File: src/rtl/instr_sequencer.sv
// Multi-cycle fetch/decode/write-back sequencer owning the PC, instruction register and retire count.
// Optional feature: define INSTR_SEQUENCER_SINGLE_STEP_EN to add the `step` input (one-instruction start).
module instr_sequencer #(
    parameter logic [31:0] RESET_PC      = 32'h0000_0000,
    parameter logic [31:0] HALT_INSN     = 32'h0010_0073,
    parameter int unsigned FETCH_TIMEOUT = 15
) (
    input  logic        clk,
    input  logic        reset_n,
    input  logic        run,
`ifdef INSTR_SEQUENCER_SINGLE_STEP_EN
    input  logic        step,
`endif
    input  logic        mem_ready,
    input  logic [31:0] mem_rdata,
    output logic        mem_req,
    output logic [29:0] mem_addr,
    output logic [31:0] pc_value,
    output logic [31:0] instr,
    output logic        decode_valid,
    output logic        reg_write_enable,
    output logic        busy,
    output logic        halted,
    output logic        fetch_error,
    output logic [31:0] retired_count
);

    localparam int unsigned WAIT_W = (FETCH_TIMEOUT > 0) ? $clog2(FETCH_TIMEOUT + 1) : 1;
    localparam logic [WAIT_W-1:0] WAIT_MAX = WAIT_W'(FETCH_TIMEOUT);

    typedef enum logic [2:0] {
        IDLE,
        FETCH,
        DECODE,
        WRITE,
        HALT
    } state_t;

    state_t             state_q, state_d;
    logic [31:0]        pc_q, pc_d;
    logic [31:0]        instr_q, instr_d;
    logic [31:0]        retired_q, retired_d;
    logic               fetch_error_q, fetch_error_d;
    logic [WAIT_W-1:0]  wait_q, wait_d;
`ifdef INSTR_SEQUENCER_SINGLE_STEP_EN
    logic               step_mode_q, step_mode_d;
`endif

    always_comb begin
        state_d       = state_q;
        pc_d          = pc_q;
        instr_d       = instr_q;
        retired_d     = retired_q;
        fetch_error_d = fetch_error_q;
        wait_d        = wait_q;
`ifdef INSTR_SEQUENCER_SINGLE_STEP_EN
        step_mode_d   = step_mode_q;
`endif
        case (state_q)
            IDLE: begin
                if (run) begin
                    state_d = FETCH;
                    wait_d  = '0;
`ifdef INSTR_SEQUENCER_SINGLE_STEP_EN
                    step_mode_d = 1'b0;
                end else if (step) begin
                    state_d     = FETCH;
                    wait_d      = '0;
                    step_mode_d = 1'b1;
`endif
                end
            end
            FETCH: begin
                // Ready takes priority over a timeout landing on the same cycle.
                if (mem_ready) begin
                    instr_d = mem_rdata;
                    state_d = DECODE;
                end else if (FETCH_TIMEOUT != 0) begin
                    if (wait_q == WAIT_MAX) begin
                        fetch_error_d = 1'b1;
                        state_d       = HALT;
                    end else begin
                        wait_d = wait_q + WAIT_W'(1);
                    end
                end
            end
            DECODE: begin
                state_d = (instr_q == HALT_INSN) ? HALT : WRITE;
            end
            WRITE: begin
                pc_d      = pc_q + 32'd4;
                retired_d = retired_q + 32'd1;
                wait_d    = '0;
                state_d   = run ? FETCH : IDLE;
`ifdef INSTR_SEQUENCER_SINGLE_STEP_EN
                if (step_mode_q) begin
                    state_d = IDLE;
                end
`endif
            end
            HALT: begin
                state_d = HALT;
            end
            default: begin
                state_d = IDLE;
            end
        endcase
    end

    always_ff @(posedge clk or negedge reset_n) begin
        if (!reset_n) begin
            state_q       <= IDLE;
            pc_q          <= {RESET_PC[31:2], 2'b00};
            instr_q       <= '0;
            retired_q     <= '0;
            fetch_error_q <= 1'b0;
            wait_q        <= '0;
`ifdef INSTR_SEQUENCER_SINGLE_STEP_EN
            step_mode_q   <= 1'b0;
`endif
        end else begin
            state_q       <= state_d;
            pc_q          <= pc_d;
            instr_q       <= instr_d;
            retired_q     <= retired_d;
            fetch_error_q <= fetch_error_d;
            wait_q        <= wait_d;
`ifdef INSTR_SEQUENCER_SINGLE_STEP_EN
            step_mode_q   <= step_mode_d;
`endif
        end
    end

    assign mem_req          = (state_q == FETCH);
    assign decode_valid     = (state_q == DECODE);
    assign reg_write_enable = (state_q == WRITE);
    assign halted           = (state_q == HALT);
    assign busy             = (state_q != IDLE) && (state_q != HALT);
    assign mem_addr         = pc_q[31:2];
    assign pc_value         = pc_q;
    assign instr            = instr_q;
    assign fetch_error      = fetch_error_q;
    assign retired_count    = retired_q;

endmodule

File: config.mk
export PLATFORM = asap7
export DESIGN_NAME = instr_sequencer
export DESIGN_NICKNAME = d
export VERILOG_FILES = /design/src/rtl/instr_sequencer.sv
export SDC_FILE = /design/constraint.sdc
export NUM_CORES = 1
export LEC_CHECK = 0
export BUFFER_PORTS_ARGS = -buffer_cell BUFx2_ASAP7_75t_R
export CORE_AREA = 1 1 18.2 14.2
export CORNER = BC
export CTS_CLUSTER_DIAMETER = 10
export DETAILED_ROUTE_END_ITERATION = 8
export DIE_AREA = 0 0 19.2 15.2
export GPL_TIMING_DRIVEN = 0
export PLACE_DENSITY = 0.57
export SYNTH_ARGS = -nofsm -noshare
export SYNTH_HDL_FRONTEND = slang
export SYNTH_SLANG_ARGS = --single-unit
File: constraint.sdc
# times in ps, capacitances in fF
create_clock -name clk -period 520 [get_ports clk]
set_clock_uncertainty 15 [all_clocks]
set_input_delay 78 -clock clk [delete_from_list [all_inputs] [get_ports clk]]
set_output_delay 78 -clock clk [all_outputs]
set_load 2 [all_outputs]
* After elaboration in Yosys (flattened, before gate mapping)
Cells that the tools add are included.
** Cells by class
- Equality and inequality tests :: 11
- $add $sub $neg :: 3
- Bitwise operators :: 1
- Muxes and demuxes :: 10
- Reductions and logical operators :: 8
** Operator list (count)
- 32-bit by 1-bit adder with 32-bit output, second input constant :: 1
- 32-bit by 3-bit adder with 32-bit output, second input constant :: 1
- 32-bit by 21-bit equality test with 1-bit output, second input constant :: 1
- 3-bit one-hot mux with 5 select lines :: 1
- 3-bit two-way mux :: 4
- 4-bit two-way mux :: 3
- 4-bit one-hot mux with 3 select lines :: 1
- 3-bit by 2-bit equality test with 1-bit output, second input constant :: 2
- 2-bit != test, second input constant :: 3
- 3-bit nonzero test :: 2
- 4-bit by 1-bit adder with 4-bit output, second input constant :: 1
- 4-bit equality test, second input constant :: 1
- 2-bit AND reduction :: 2
- 4-bit AND reduction :: 1
- 3-bit by 1-bit equality test with 1-bit output, second input constant :: 1
- 3-bit equality test, second input constant :: 1
- 3-bit zero test :: 1
- 3-bit by 2-bit != test with 1-bit output, second input constant :: 1
- 3-bit != test, second input constant :: 1
- 3-bit AND reduction :: 1
- 1-bit logical AND :: 1
- 1-bit two-way mux :: 1
- 1-bit inverter :: 1
** Word-level totals
- Input port bits :: 36
- Word-level logic and storage cells :: 39
- Output and inout port bits :: 132
- Register bits :: 104

* Logic depth before layout (Yosys ltp)
Gate-level depths: netlist of the first run.
- Word-level depth :: 4
- Gate-level depth with buffers :: 7
- Mapped depth without buffers :: 5

* Worst setup path after synthesis of the first run
No wires, ideal clock.
- Path kind :: register -> register
- From :: register retired_q[0] (netlist: retired_count[0])
- To :: register retired_q[19] (netlist: retired_count[19])
- Library setup time :: 14.7 ps
- Buffers on the path :: 0
- Cell stages (with the launch flop) :: 6
- Data required time :: 490.3 ps
- Setup slack :: 284.4 ps
- Data arrival time :: 206.0 ps
- Period minus slack after synthesis :: 235.6 ps
- Path through :: DFFASRHQNx1 OR3x1 OR4x1 OR4x1 OR5x1 XNOR2x2
** On the way
- Cells in the longest elaborated chain, start to end :: 1
** Ends and longest elaborated chain
- start: declaration :: line 42 : logic [31:0] retired_q, retired_d;
- start signal: assignment :: line 125 : retired_q <= retired_d;
- 32-bit by 1-bit adder with 32-bit output :: line 92 : retired_d = retired_q + 32'd1;
Every way passes these cells.
A chain may end at the register's enable or synchronous reset.

* Worst setup path after layout of the first run
- From :: register state_q[0]
- To :: output mem_req
** On the way
- Cells in the longest elaborated chain, start to end :: 1
** Ends and longest elaborated chain
- start: declaration :: line 39 : state_t state_q, state_d;
- start signal: assignment :: line 122 : state_q <= state_d;
- 3-bit by 1-bit equality test with 1-bit output :: line 134 : assign mem_req = (state_q == FETCH);
- end: declaration :: line 16 : output logic mem_req,
Every way passes these cells.

==> impl.org, run 1 <==
** Global routing
- In the global route stage, overall resource usage came out at 0.07072.
- Gr ovfl total :: 0
- Global-route wire length before repair :: approximately 2600 um
- The via count of the first global-routing pass is between 5,000 and 6,000.
- Maximum number of pins on one net before global-route repair :: between 40 and 50

** STA
- Hold Violations, Final :: 0
- In the final timing run, aggregate negative setup slack is 0 ps.
- Setup repair after global routing missed its margin :: no
- For the pin with the worst max-slew slack, the measured transition is 107.6 ps.
- In the post-route analysis, the smallest setup slack over all paths is 197.3 ps.
- Setup violations remaining at the end of the flow were counted as 0.
- Final count of pins violating max slew :: 0
- Timing-limited maximum frequency :: between 3 and 4 GHz
- Final Critical Period :: 322.7 ps
- Hold is met by between 20 and 25 ps.
- Max-slew headroom :: 0.6639
- Share of the cycle needed by the critical path after routing :: 0.6205

** Drt
- M4 routed WL :: 232 um
- First DRT Iteration DRCs :: 123
- Remaining number of nets flagged by the antenna check after routing :: 0
- Before antenna repair, the detailed router went through 4 iterations.
- For this block, wires on M2 add up to 666 um.
- Total wire length after detailed routing :: ~1700 um
- DR vias :: 5,627
- In the routed design, unresolved DRC markers number 0.
- Length of routed M3 wiring :: roughly 720 um
- Avg Vias per Cell :: 6.197
- Per-cell routed wire length :: 1.840 um

** Finish
- Most frequent cells in the layout :: BUFx2_ASAP7_75t_R (210), DFFASRHQNx1_ASAP7_75t_R (102), TIEHIx1_ASAP7_75t_R (102), INVx1_ASAP7_75t_R (101), XNOR2x2_ASAP7_75t_R (52)
- Leaving out fill and tap cells, the most frequent cell in the layout is BUFx2_ASAP7_75t_R.
- The area growth from synthesis to layout is 28.33%.
- Post-route core utilization :: 0.4410
- In the final layout, the share of cells above drive strength 1 is 0.3768.
- Number of nets in the finished design :: 843
- Ant diodes :: 0

** Synthesis
- Compound-Gate Fraction of Synth Area :: 0.07148
- Of the synthesized area, sequential elements account for 0.5055.
- The share of synthesized area in the top cell type comes to 0.5055.
- Number of distinct library cells after synthesis :: 25
- For this run, the number of Yosys warnings is 1.
- Largest family of logic cells by synthesized area :: simple AND/OR/NAND/NOR gates
- Cell type with the largest total area after synthesis :: DFFASRHQNx1_ASAP7_75t_R
- Flop and latch count out of synthesis :: slightly above 100
- Of the total synthesized cell area, the portion taken by full adders, half adders and majority gates is 0.
- Ranked by total cell area, the synthesized netlist is headed by DFFASRHQNx1_ASAP7_75t_R (51%), XNOR2x2_ASAP7_75t_R (11%), INVx1_ASAP7_75t_R (5.8%), AO21x1_ASAP7_75t_R (4.6%), OR3x1_ASAP7_75t_R (4.5%).
- Number of instances in the synthesized netlist :: ~530
- Share of synthesized cell area in and, or, nand and nor gates :: 0.1954
- Most used flip-flop cell after synthesis :: DFFASRHQNx1_ASAP7_75t_R
- Post-synthesis instance area :: 76.49 sq um
- Mean Syn Cell Area :: 0.1451 sq um
- Xor and xnor fraction of the mapped netlist area :: 0.1205
- In the synthesized netlist the async set-or-reset flop fraction comes to 1.000.

** Clock network
- Hold-fix buffers at CTS :: 0
- The later pin in the worst-skew pair is clocked with a latency of 51 ps.
- Clock edge transition at the registers on the reported setup and hold paths :: around 23 ps
- Clock tree root driver cell :: BUFx4_ASAP7_75t_R
- Counting the buffers created by CTS gives 9.
- Number of buffers on the longest clock path :: 2
- Post-CTS Setup Bufs :: 0
- Cts repair resizes :: 0
- Counting every sink on the clock net gives 102.
- CTS tree :: done
- H-tree lvl count :: 3

** Run
- Max-cap violations in this run came to 0.

** Die
- Core area :: 222.5 sq um
- The initialized floorplan defines 48 standard-cell rows.
- Top-level I/O count :: 168
- The die is 19.20 um wide.
- The floorplan step defined a die boundary enclosing 291.8 sq um.
- Initial standard-cell utilization of the core :: 0.3437
- Die Span Y :: 15.20 um

** Worst setup path
- The worst setup path is of the register to output port kind.
- Along the worst path, the maximum fanout reaches 10.
- STA classifies the critical path startpoint as a register.
- Origin of the critical flop-to-flop path :: retired_count[0]
- Critical path data arrival time :: 230 ps
- R2R setup slack :: 262 ps
- Highest-delay cell along the critical path :: DFFASRHQNx1_ASAP7_75t_R
- The most numerous cell type found on the critical path is BUFx2_ASAP7_75t_R.
- In this design, the stage delay of the slowest critical-path cell is 52 ps.
- For the worst setup path, the data required time is roughly 430 ps.
- The worst setup path is captured at an output port.
- The critical path starts at state_q[0].
- Cells along the critical path :: INVx1, AND3x1, BUFx2, BUFx2, BUFx2

** Power and ir drop
- Areal power density over the cells :: 9245 nW/um^2
- Leakage power figure :: between 40 and 50 nW
- Maximum vdd ir drop :: 2529 uV
- Final Total Pwr :: 0.9074 mW

** Hold path
- Worst hold-check path type :: primary input to asynchronous set/reset pin

** Placement
- At the end of routability-driven placement, the weighted congestion stood at 0.5473.
- Input and output buffers added on the ports amount to 165.
- The HPWL after detailed placement is between 1000 and 1500 um.
- Pre-CTS setup slack :: 253.2 ps

** Run status
- Result of the run :: complete, no violations
metrics by stage:
| stage | instance area (sq um) | cells |
|---|---|---|
| after floorplan | 80.95 | 629 |
| after global placement | 95.78 | 890 |
| after detailed placement | 96.42 | 892 |
| after CTS | 98.15 | 908 |
| after global routing | 98.15 | 908 |
| final | 98.15 | 908 |
worst paths after layout:
path                                     endpoint  depth (start not counted)
worst max-delay path                      mem_req                          5
worst min-delay path                     instr[3]                          1
worst max register to register  retired_count[19]                          5
worst min register to register       pc_value[31]                          2
max in group asynchronous            pc_value[14]                          2
min in group clk                     pc_value[31]                          2
where the power goes:
group,leakage (nW),internal (mW),switching [mW]
Sequential,10.7,0.303,0.0436
Combinational,36.6,0.186,0.205
Clock,1.35,0.0704,0.0991
Total,48.6,0.559,0.348
cells by family after synthesis:
family          count (synthesis)
xor+xnor                       57
simple gates                  158
buf+inv                       150
flops                         102
compound gates                 58
other cells                     2
critical path: cells and delay by family (launching register included):
kind / cells / cell delay, ps
buf+inv: 4 / 95
simple gates: 1 / 29
flops: 1 / 52
flip-flops by register name (all words and copies together), names as in the netlist:
signal         cells
state_q            3
wait_q             4
retired_count     32
instr             32
pc_value          30
fetch_error        1
per-layer routing:
layer / track usage / vias up / part of all wire
M2: 0.1595 / 3066 / 0.40
M1: - / 2147 / -
M5: 0.01756 / 0 / 0.034
M3: 0.1267 / 336 / 0.43
M4: 0.04616 / 78 / 0.14
M7: 0 / - / 0
M6: 0 / 0 / 0
synthesized netlist by cell type, drive strengths merged (8+ instances only):
cell         n
BUF         48
OA21         9
OR4         34
OR3         39
AO21        40
AND2         8
NOR2        10
OR5         15
DFFASRHQN  102
AND3        36
XNOR2       57
INV        102
layout make-up:
cell class,count,area (sq um)
Clock inverter,4,0.3353
Timing Repair Buffer,167,12.67
Clock buffer,12,1.400
Inverter,102,4.491
Sequential cell,102,38.67
Fill cell,1228,124.4
Buffer,48,3.616
Tap cell,96,2.799
Multi-Input combinational cell,273,29.63
Tie cell,104,4.549
(Power assumes the default switching activity.)
==> run 2, diff against run 1 <==
==> config.mk (replaced) <==
export PLATFORM = asap7
export DESIGN_NAME = instr_sequencer
export DESIGN_NICKNAME = d
export VERILOG_FILES = /design/src/rtl/instr_sequencer.sv
export SDC_FILE = /design/constraint.sdc
export NUM_CORES = 1
export LEC_CHECK = 0
export ABC_AREA = 1
export BUFFER_PORTS_ARGS = -buffer_cell BUFx2_ASAP7_75t_R
export CORE_AREA = 1 1 19.6 15.2
export CORNER = BC
export CTS_CLUSTER_DIAMETER = 10
export DETAILED_ROUTE_END_ITERATION = 8
export DIE_AREA = 0 0 20.6 16.2
export GPL_TIMING_DRIVEN = 0
export PLACE_DENSITY = 0.58
export SYNTH_ARGS = -nofsm -noshare
export SYNTH_HDL_FRONTEND = slang
export SYNTH_SLANG_ARGS = --single-unit
==> constraint.sdc (replaced) <==
# times in ps, capacitances in fF
create_clock -name clk -period 290 [get_ports clk]
set_clock_uncertainty 15 [all_clocks]
set_input_delay 43.5 -clock clk [delete_from_list [all_inputs] [get_ports clk]]
set_output_delay 43.5 -clock clk [all_outputs]
set_load 2 [all_outputs]
==> impl.org, run 2 <==
** Finish
- Ant diodes :: 0
- Of the cells placed in the final design, the portion with a size suffix greater than 1 is 0.3879.
- Number of nets in the finished design :: between 1,000 and 1,500
- Post-route core utilization :: 0.4400
- Most frequent cells in the layout :: BUFx2_ASAP7_75t_R (241), INVx1_ASAP7_75t_R (113), DFFASRHQNx1_ASAP7_75t_R (102), TIEHIx1_ASAP7_75t_R (102), NOR2x1_ASAP7_75t_R (83)
- For this run, the number of standard cells in the final layout without fillers is 1,081.
- Growth of design area from synthesis to finish :: 27.49%
- After filler insertion, the fill cell instance count of the layout stands at 1,384.
- Leaving out fill and tap cells, the most frequent cell in the layout is BUFx2_ASAP7_75t_R.

** Worst setup path
- The worst setup path is launched from a register.
- Setup slack on the worst reg-to-reg path comes out at 70 ps.
- Endpoint of the worst-slack reg-to-reg timing path :: pc_value[28]
- Origin of the critical flop-to-flop path :: pc_value[5]
- Critical Path End Type :: output port
- Setup crit end :: mem_req
- Along the worst path, the maximum fanout reaches 10.
- Tracing the worst setup path back leads to its startpoint at state_q[0].
- Data required time at the worst endpoint :: approximately 230 ps
- The worst register-to-register path has a depth of 7.
- Kind of critical path :: register to output port
- Critical path data arrival time :: 217 ps

** Die
- The floorplan has 52 rows.
- Total Die Area :: 333.7 sq um
- Die Span Y :: 16.20 um
- The initial utilization of the core area, before any placement, comes to 0.3451.
- For this design the top-level I/O count stands at approximately 170.
- Core area :: 260.0 sq um
- The die is around 21 um wide.

** Drt
- After detailed routing, the number of vias per cell comes to between 5 and 6.
- Drt drc :: 0
- Length of routed M3 wiring :: 787 um
- Total wire length after detailed routing :: ~1900 um
- First DRT Iteration DRCs :: 77
- The first detailed-routing pass took 4 iterations.
- M4 routed WL :: 226 um
- Per-cell routed wire length :: roughly 1.8 um
- Remaining number of nets flagged by the antenna check after routing :: 0
- The detailed router put a total of 831 um of wire on M2.
- DR vias :: 6,300

** Clock network
- TritonCTS built the clock tree.
- Clock-pin slew was measured on the worst setup and hold paths at around 22 ps.
- After clock tree synthesis, the repair step resized 0 gates.
- H-tree lvl count :: 3
- Clock latency on the worst-skew pair, taken at its later pin, is slightly above 50 ps.
- Clock tree synthesis inserted a total of 9 buffers.
- The longest clock path from root to sink contains 2 buffers.
- Counting every sink on the clock net gives 102.
- The tree is rooted in a BUFx4_ASAP7_75t_R.

** Synthesis
- Flop and latch count out of synthesis :: 102
- Syn. warnings :: 1
- Number of distinct library cells after synthesis :: 37
- By count the netlist is led by INVx1_ASAP7_75t_R (113), DFFASRHQNx1_ASAP7_75t_R (102), NOR2x1_ASAP7_75t_R (83).
- Most used flip-flop cell after synthesis :: DFFASRHQNx1_ASAP7_75t_R
- Area share of the largest cell type after synthesis :: 0.4308
- Share of the yosys chip area belonging to registers :: 0.4308
- DFFASRHQNx1_ASAP7_75t_R takes more of the synthesized area than any other cell.
- Mean Syn Cell Area :: 0.1368 sq um
- Post-synthesis instance area :: 89.75 sq um
- The cell count after synthesis came out at 656.
- By area the synthesized netlist is led by DFFASRHQNx1_ASAP7_75t_R (43%), XOR2x2_ASAP7_75t_R (9.3%), NOR2x1_ASAP7_75t_R (8.1%), AND3x1_ASAP7_75t_R (5.8%), NAND2x1_ASAP7_75t_R (5.7%).
- Yosys instantiated no cell more often than INVx1_ASAP7_75t_R.
- Post-synthesis async set-or-reset flop share :: 1.000

** STA
- Adding up every negative setup slack in the final design gives 0 ps.
- For this run, the top clock speed supported by timing is about 3.6 GHz.
- Setup repair after global routing missed its margin :: no
- Fin worst setup slack :: 14.50 ps
- Dividing the final minimum period by the clock period gives 0.9500.
- Setup violations remaining at the end of the flow were counted as 0.
- The number of hold violations in the final report was 0.
- Final Critical Period :: between 200 and 300 ps
- Across all hold checks on the routed design, the worst slack comes to 7.090 ps.
- Transition time of the tightest slew-check pin :: 88.77 ps
- In this run the tightest slew margin relative to its limit is 0.7226.
- The count of final max-slew check failures came to 0.

** Global routing
- Entering global routing, the biggest net connects 41 pins.
- The via count of the first global-routing pass is 5,921.
- Across every metal layer, demand over resource in global routing totals 0.07074.
- After global routing the overflow that remains totals 0.
- Global-route wire length before repair :: around 3000 um

** Power and ir drop
- Of the total power, the share spent switching nets is 0.4078.
- Leakage power figure :: 56.61 nW
- Comb power frac :: 0.490
- Internal power comes to 1.109 mW.
- Clock share of power :: 0.172
- For this design the ratio of total power to cell area is 16,360 nW/um^2.
- Of the total power, registers draw 0.338.
- The analysis attributes to net switching a power of between 0.7 and 0.8 mW.
- The worst-case IR drop observed on VDD is ~4000 uV.

** Placement
- Number of port buffers :: between 150 and 200
- Placer Congestion :: 0.5476
- After legalization and detailed placement, the total HPWL measured roughly 1500 um.
- Prior to clock tree synthesis, the placed netlist has a worst setup slack of approximately 67 ps.
- Number of cells in the design after placement :: 1,029

** Hold path
- In this run the worst hold path is classified as primary input to register.

** Run status
- Result of the run :: complete, no violations

** Run
- Maximum Capacitance Violations :: 0
## run 2: cell count changes after synthesis, moves of 9 or more
cell / change
AND2x2_ASAP7_75t_R: +13
OR5x1_ASAP7_75t_R: -15
NOR2x2_ASAP7_75t_R: +9
XOR2x2_ASAP7_75t_R: +52
NOR2x1_ASAP7_75t_R: +73
AND3x1_ASAP7_75t_R: +24
OR4x1_ASAP7_75t_R: -29
XNOR2x2_ASAP7_75t_R: -52
OR3x1_ASAP7_75t_R: -38
NAND2x1_ASAP7_75t_R: +54
INVx1_ASAP7_75t_R: +12
NAND3x1_ASAP7_75t_R: +13
## run 2: how the worst min path moves through the flow
stage                   from     endpoint  slack (ps)  depth (start not counted)
3_5_place_dp       wait_q[3]    wait_q[3]          25                          1
3_3_place_gp       wait_q[3]    wait_q[3]          24                          1
5_1_grt        mem_rdata[10]    instr[10]           5                          4
2_1_floorplan        reset_n  fetch_error          12                          0
6_report                 run   state_q[0]           7                          4
4_1_cts                  run   state_q[0]           4                          4
## run 2: cell families after synthesis
| group | synth area share |
|---|---|
| xor gates and xnor gates | 0.09682 |
| and+or+nand+nor | 0.3060 |
| AOI/OAI and AO/OA | 0.05978 |
| DFF | 0.4308 |
| other | 0.0009747 |
| buffers and inverters | 0.1056 |
## run 2: power by group through the flow
stage          sequential (mW)  clock, mW  combinational [mW]
2_1_floorplan            0.639          0               0.682
3_3_place_gp             0.647          0               0.906
3_5_place_dp             0.648          0               0.909
4_1_cts                  0.636      0.330               0.923
5_1_grt                  0.641      0.344               0.967
6_report                 0.633      0.322               0.918
## run 2: per-layer routing
| metal | GRT usage | part of all wire |
|---|---|---|
| M7 | 0 | 0 |
| M5 | 0.01685 | 0.026 |
| M4 | 0.03825 | 0.12 |
| M3 | 0.1208 | 0.42 |
| M2 | 0.1742 | 0.44 |
| M6 | 0 | 0 |
## run 2: final cells by class
type                    count  area (sq um)  share of cell area
repair buffers            204         15.38              0.1344
clock inverters             2        0.1604            0.001402
multi-input cells         385         41.52              0.3629
flip-flops and latches    102         38.67              0.3379
plain buffers              48         4.068             0.03555
well taps                 104         3.033             0.02650
tie cells                 104         4.549             0.03976
clock buffers              13         1.633             0.01427
inverters                 119         5.409             0.04727
## run 2: repair_timing
item,in CTS,in global routing
hold buffers,36,0
endpoints found under the hold margin,56,0
setup buffers,0,1
setup endpoints to repair,0,1
## run 2: worst max-delay path: stages, from the launching register on
cell and delay (ps):
DFFASRHQNx1_ASAP7_75t_R 55, INVx4_ASAP7_75t_R 12, NAND2x2_ASAP7_75t_R 18, NOR2x2_ASAP7_75t_R 16
BUFx4f_ASAP7_75t_R 22, BUFx4f_ASAP7_75t_R 19, BUFx2_ASAP7_75t_R 19
## run 2: per-stage QoR
step | power, mW | cell area, sq um
after detailed placement | 1.558 | 109.9
after CTS | 1.888 | 114.3
after floorplan | 1.320 | 94.22
final | 1.872 | 114.4
after global placement | 1.553 | 109.3
after global routing | 1.952 | 114.4
==> run 3, diff against run 2 <==
--- a/config.mk
+++ b/config.mk
@@ -10,10 +10,10 @@
 export CORE_AREA = 1 1 19.6 15.2
 export CORNER = BC
 export CTS_CLUSTER_DIAMETER = 10
+export CTS_CLUSTER_SIZE = 10
 export DETAILED_ROUTE_END_ITERATION = 8
 export DIE_AREA = 0 0 20.6 16.2
 export GPL_TIMING_DRIVEN = 0
-export PLACE_DENSITY = 0.58
 export SYNTH_ARGS = -nofsm -noshare
 export SYNTH_HDL_FRONTEND = slang
 export SYNTH_SLANG_ARGS = --single-unit
==> constraint.sdc (replaced) <==
# times in ps, capacitances in fF
create_clock -name clk -period 300 [get_ports clk]
set_clock_uncertainty 15 [all_clocks]
set_input_delay 45 -clock clk [delete_from_list [all_inputs] [get_ports clk]]
set_output_delay 45 -clock clk [all_outputs]
set_load 2 [all_outputs]
==> impl.org, run 3 (synthesis results as in run 2) <==
** Worst setup path
- R2R setup slack :: just under 80 ps
- On the critical path, the stage with the largest delay is an instance of DFFASRHQNx1_ASAP7_75t_R.
- The critical path is of the register to output port type.
- Setup crit end :: mem_req
- STA classifies the critical path startpoint as a register.
- Among cell families on the critical path, the largest total delay comes from buffers and inverters.
- Endpoint of the worst-slack reg-to-reg timing path :: pc_value[28]
- Data required time at the worst endpoint :: 240 ps
- Most prevalent standard cell on the critical path :: BUFx4f_ASAP7_75t_R
- Peak per-stage delay on the critical path :: around 60 ps
- Critical path data arrival time :: 223 ps
- Critical Path End Type :: output port
- Origin of the critical flop-to-flop path :: pc_value[5]
- Critical path launch point :: state_q[0]
- The critical path crosses 6 cells after its start point.
- Cells along the critical path :: INVx4, NAND2x2, NOR2x2, BUFx4f, BUFx4f, BUFx2
- Total buffers and inverters traversed by the critical path :: 4
- The number of cells on the worst reg-to-reg path is 7.
- Of all nets on the critical path, the largest fanout is 10.

** Power and ir drop
- Leakage power figure :: between 50 and 60 nW
- Final Total Pwr :: ~1.8 mW
- For this design the ratio of total power to cell area is 15,710 nW/um^2.
- IR analysis of the VDD net gives a maximum drop of 4314 uV.

** Clock network
- CTS placed an instance of BUFx4_ASAP7_75t_R at the clock tree root.
- Clock edge transition at the registers on the reported setup and hold paths :: 29 ps
- The clock tree synthesis step divided the H-tree into 3 levels.
- Counting every sink on the clock net gives 102.
- TritonCTS built the clock tree.
- Latest clock arrival within the worst-skew pair :: between 50 and 60 ps
- Post-CTS Setup Bufs :: 0
- Clock tree synthesis inserted a total of 9 buffers.
- No sink is reached through more buffers than the 2 on the longest clock path.

** Finish
- At the end of the flow, the number of nets in the layout was 1,007.
- Leaving out fill and tap cells, the most frequent cell in the layout is BUFx2_ASAP7_75t_R.
- Proportion of layout cells with a drive suffix above 1 :: 0.3873
- The top cell types in the final layout, fill and taps aside, are BUFx2_ASAP7_75t_R (239), INVx1_ASAP7_75t_R (113), DFFASRHQNx1_ASAP7_75t_R (102), TIEHIx1_ASAP7_75t_R (102), NOR2x1_ASAP7_75t_R (83).
- Compared with the post-synthesis result, the final layout area differs by 27.71%.
- Summing all flip-flop and latch instances after layout gives 38.67 sq um.
- The repair_antennas step left the layout with diodes totalling 0.
- The filler cells instantiated in the layout total 1,383.
- Summing all multi-input logic gate instances after layout gives 41.52 sq um.

** Global routing
- Entering global routing, the biggest net connects just over 40 pins.
- The total overflow left after global routing is 0.
- The first global-routing pass estimated 2986 um of wire.
- The via count of the first global-routing pass is 5,959.
- GRT Overall Usage :: 0.06925

** STA
- Final setup violation count :: 0
- Hold Violations, Final :: 0
- In the finished design, the share of the clock period the worst path needs comes to 0.9423.
- Setup repair after global routing missed its margin :: no
- Final Critical Period :: around 280 ps
- At the pin with the least slew margin, the transition time is 94.58 ps.
- Max-slew headroom :: 0.7044
- Timing-limited maximum frequency :: 3.537 GHz
- Accumulated negative setup slack :: 0 ps
- Final count of pins violating max slew :: 0
- Fin worst setup slack :: 17.30 ps

** Die
- The floorplan step defined a die boundary enclosing 333.7 sq um.
- Initial standard-cell utilization of the core :: 0.3451
- In this run the standard cell core region covers 260.0 sq um.
- Placement Rows :: 52
- Measured along the y axis, the die boundary spans 16.20 um.
- Pin placement for this block handled 168 I/O pins.
- Horizontal die dimension :: a little over 20 um

** Drt
- Per-cell routed wire length :: 1.746 um
- First DRT Iteration DRCs :: 120
- The detailed router placed between 6,000 and 7,000 vias in this run.
- Total wire length after detailed routing :: 1886 um
- First-pass iteration count of the detailed router :: 3
- Once detail routing completed, the nets flagged for antenna violations numbered 0.
- Dividing the detail-routed via count by the number of cells gives 5.843.
- For this run, design rule violations remaining after detail routing come to 0.

** Placement
- Placer Congestion :: 0.5483
- Number of port buffers :: 165
- Prior to clock tree synthesis, the placed netlist has a worst setup slack of ~75 ps.
- The wire-length estimate of the detail-placed layout is 1518 um.

** Run
- Across the run, the number of max-cap violations was 0.

** Run status
- The flow ran to the end, and the final reports show no timing, DRC or antenna violations.

** Hold path
- Worst hold-check path type :: primary input to register
[run 3: cell count changes in the layout (fill, tap and decap cells not counted)]
cell and delta:
BUFx8_ASAP7_75t_R -1, BUFx2_ASAP7_75t_R -2, BUFx3_ASAP7_75t_R -1, CKINVDCx5p33_ASAP7_75t_R +2, BUFx12_ASAP7_75t_R -1, INVx5_ASAP7_75t_R +2
[run 3: how the worst min path moves through the flow]
stage,endpoint,start,cells past startpoint
after floorplan,fetch_error,reset_n,0
after global placement,wait_q[3],wait_q[3],1
after detailed placement,wait_q[3],wait_q[3],1
after CTS,pc_value[24],reset_n,2
after global routing,instr[7],mem_rdata[7],4
final,instr[7],mem_rdata[7],4
[run 3: per-stage QoR]
step           instances  hold WS (ps)  utilization  area [sq um]
6_report            1080         7.560       0.4408         114.6
5_1_grt             1080         4.491       0.4408         114.6
4_1_cts             1079        0.9233       0.4405         114.6
3_5_place_dp        1029         24.91       0.4227         109.9
3_3_place_gp        1027         24.06       0.4202         109.3
2_1_floorplan        758         13.10            -         94.22
[run 3: worst register-to-register path, stage by stage (launching register included)]
cell                     delay, ps
DFFASRHQNx1_ASAP7_75t_R         59
NOR2x1_ASAP7_75t_R              19
NAND2x1_ASAP7_75t_R             17
NOR2x1_ASAP7_75t_R              23
NAND2x2_ASAP7_75t_R             25
NOR2x2_ASAP7_75t_R              13
NAND2x1_ASAP7_75t_R             14
XOR2x2_ASAP7_75t_R              25
[run 3: metal layers]
| layer | share of wire | routed length, um | global-route usage |
|---|---|---|---|
| M6 | 0 | 0 | 0 |
| M7 | 0 | 0 | 0 |
| M4 | 0.11 | 210 | 0.03571 |
| M3 | 0.42 | 783 | 0.1185 |
| M5 | 0.028 | 52 | 0.01661 |
| M2 | 0.45 | 840 | 0.1718 |
[run 3: cell type report]
class,count,share of cell area
buffer,48,0.03549
clock buffer,10,0.01005
clock inverter,6,0.008776
inverter,119,0.04719
multi-input combinational,385,0.3622
sequential,102,0.3373
tap,104,0.02646
tie,104,0.03968
timing repair buffer,202,0.1328
[run 3: report_power, final]
group          total (mW)  internal, mW  switching, mW
registers           0.613         0.532         0.0813
clock network       0.303         0.111          0.192
logic               0.884         0.396          0.488
total                1.80          1.04          0.761
[run 3: repair_timing]
item / CTS / global route
gates resized for setup: 0 / 0
endpoints found under the setup margin: 0 / 0
hold buffers: 34 / 1
hold endpoints to repair: 56 / 7
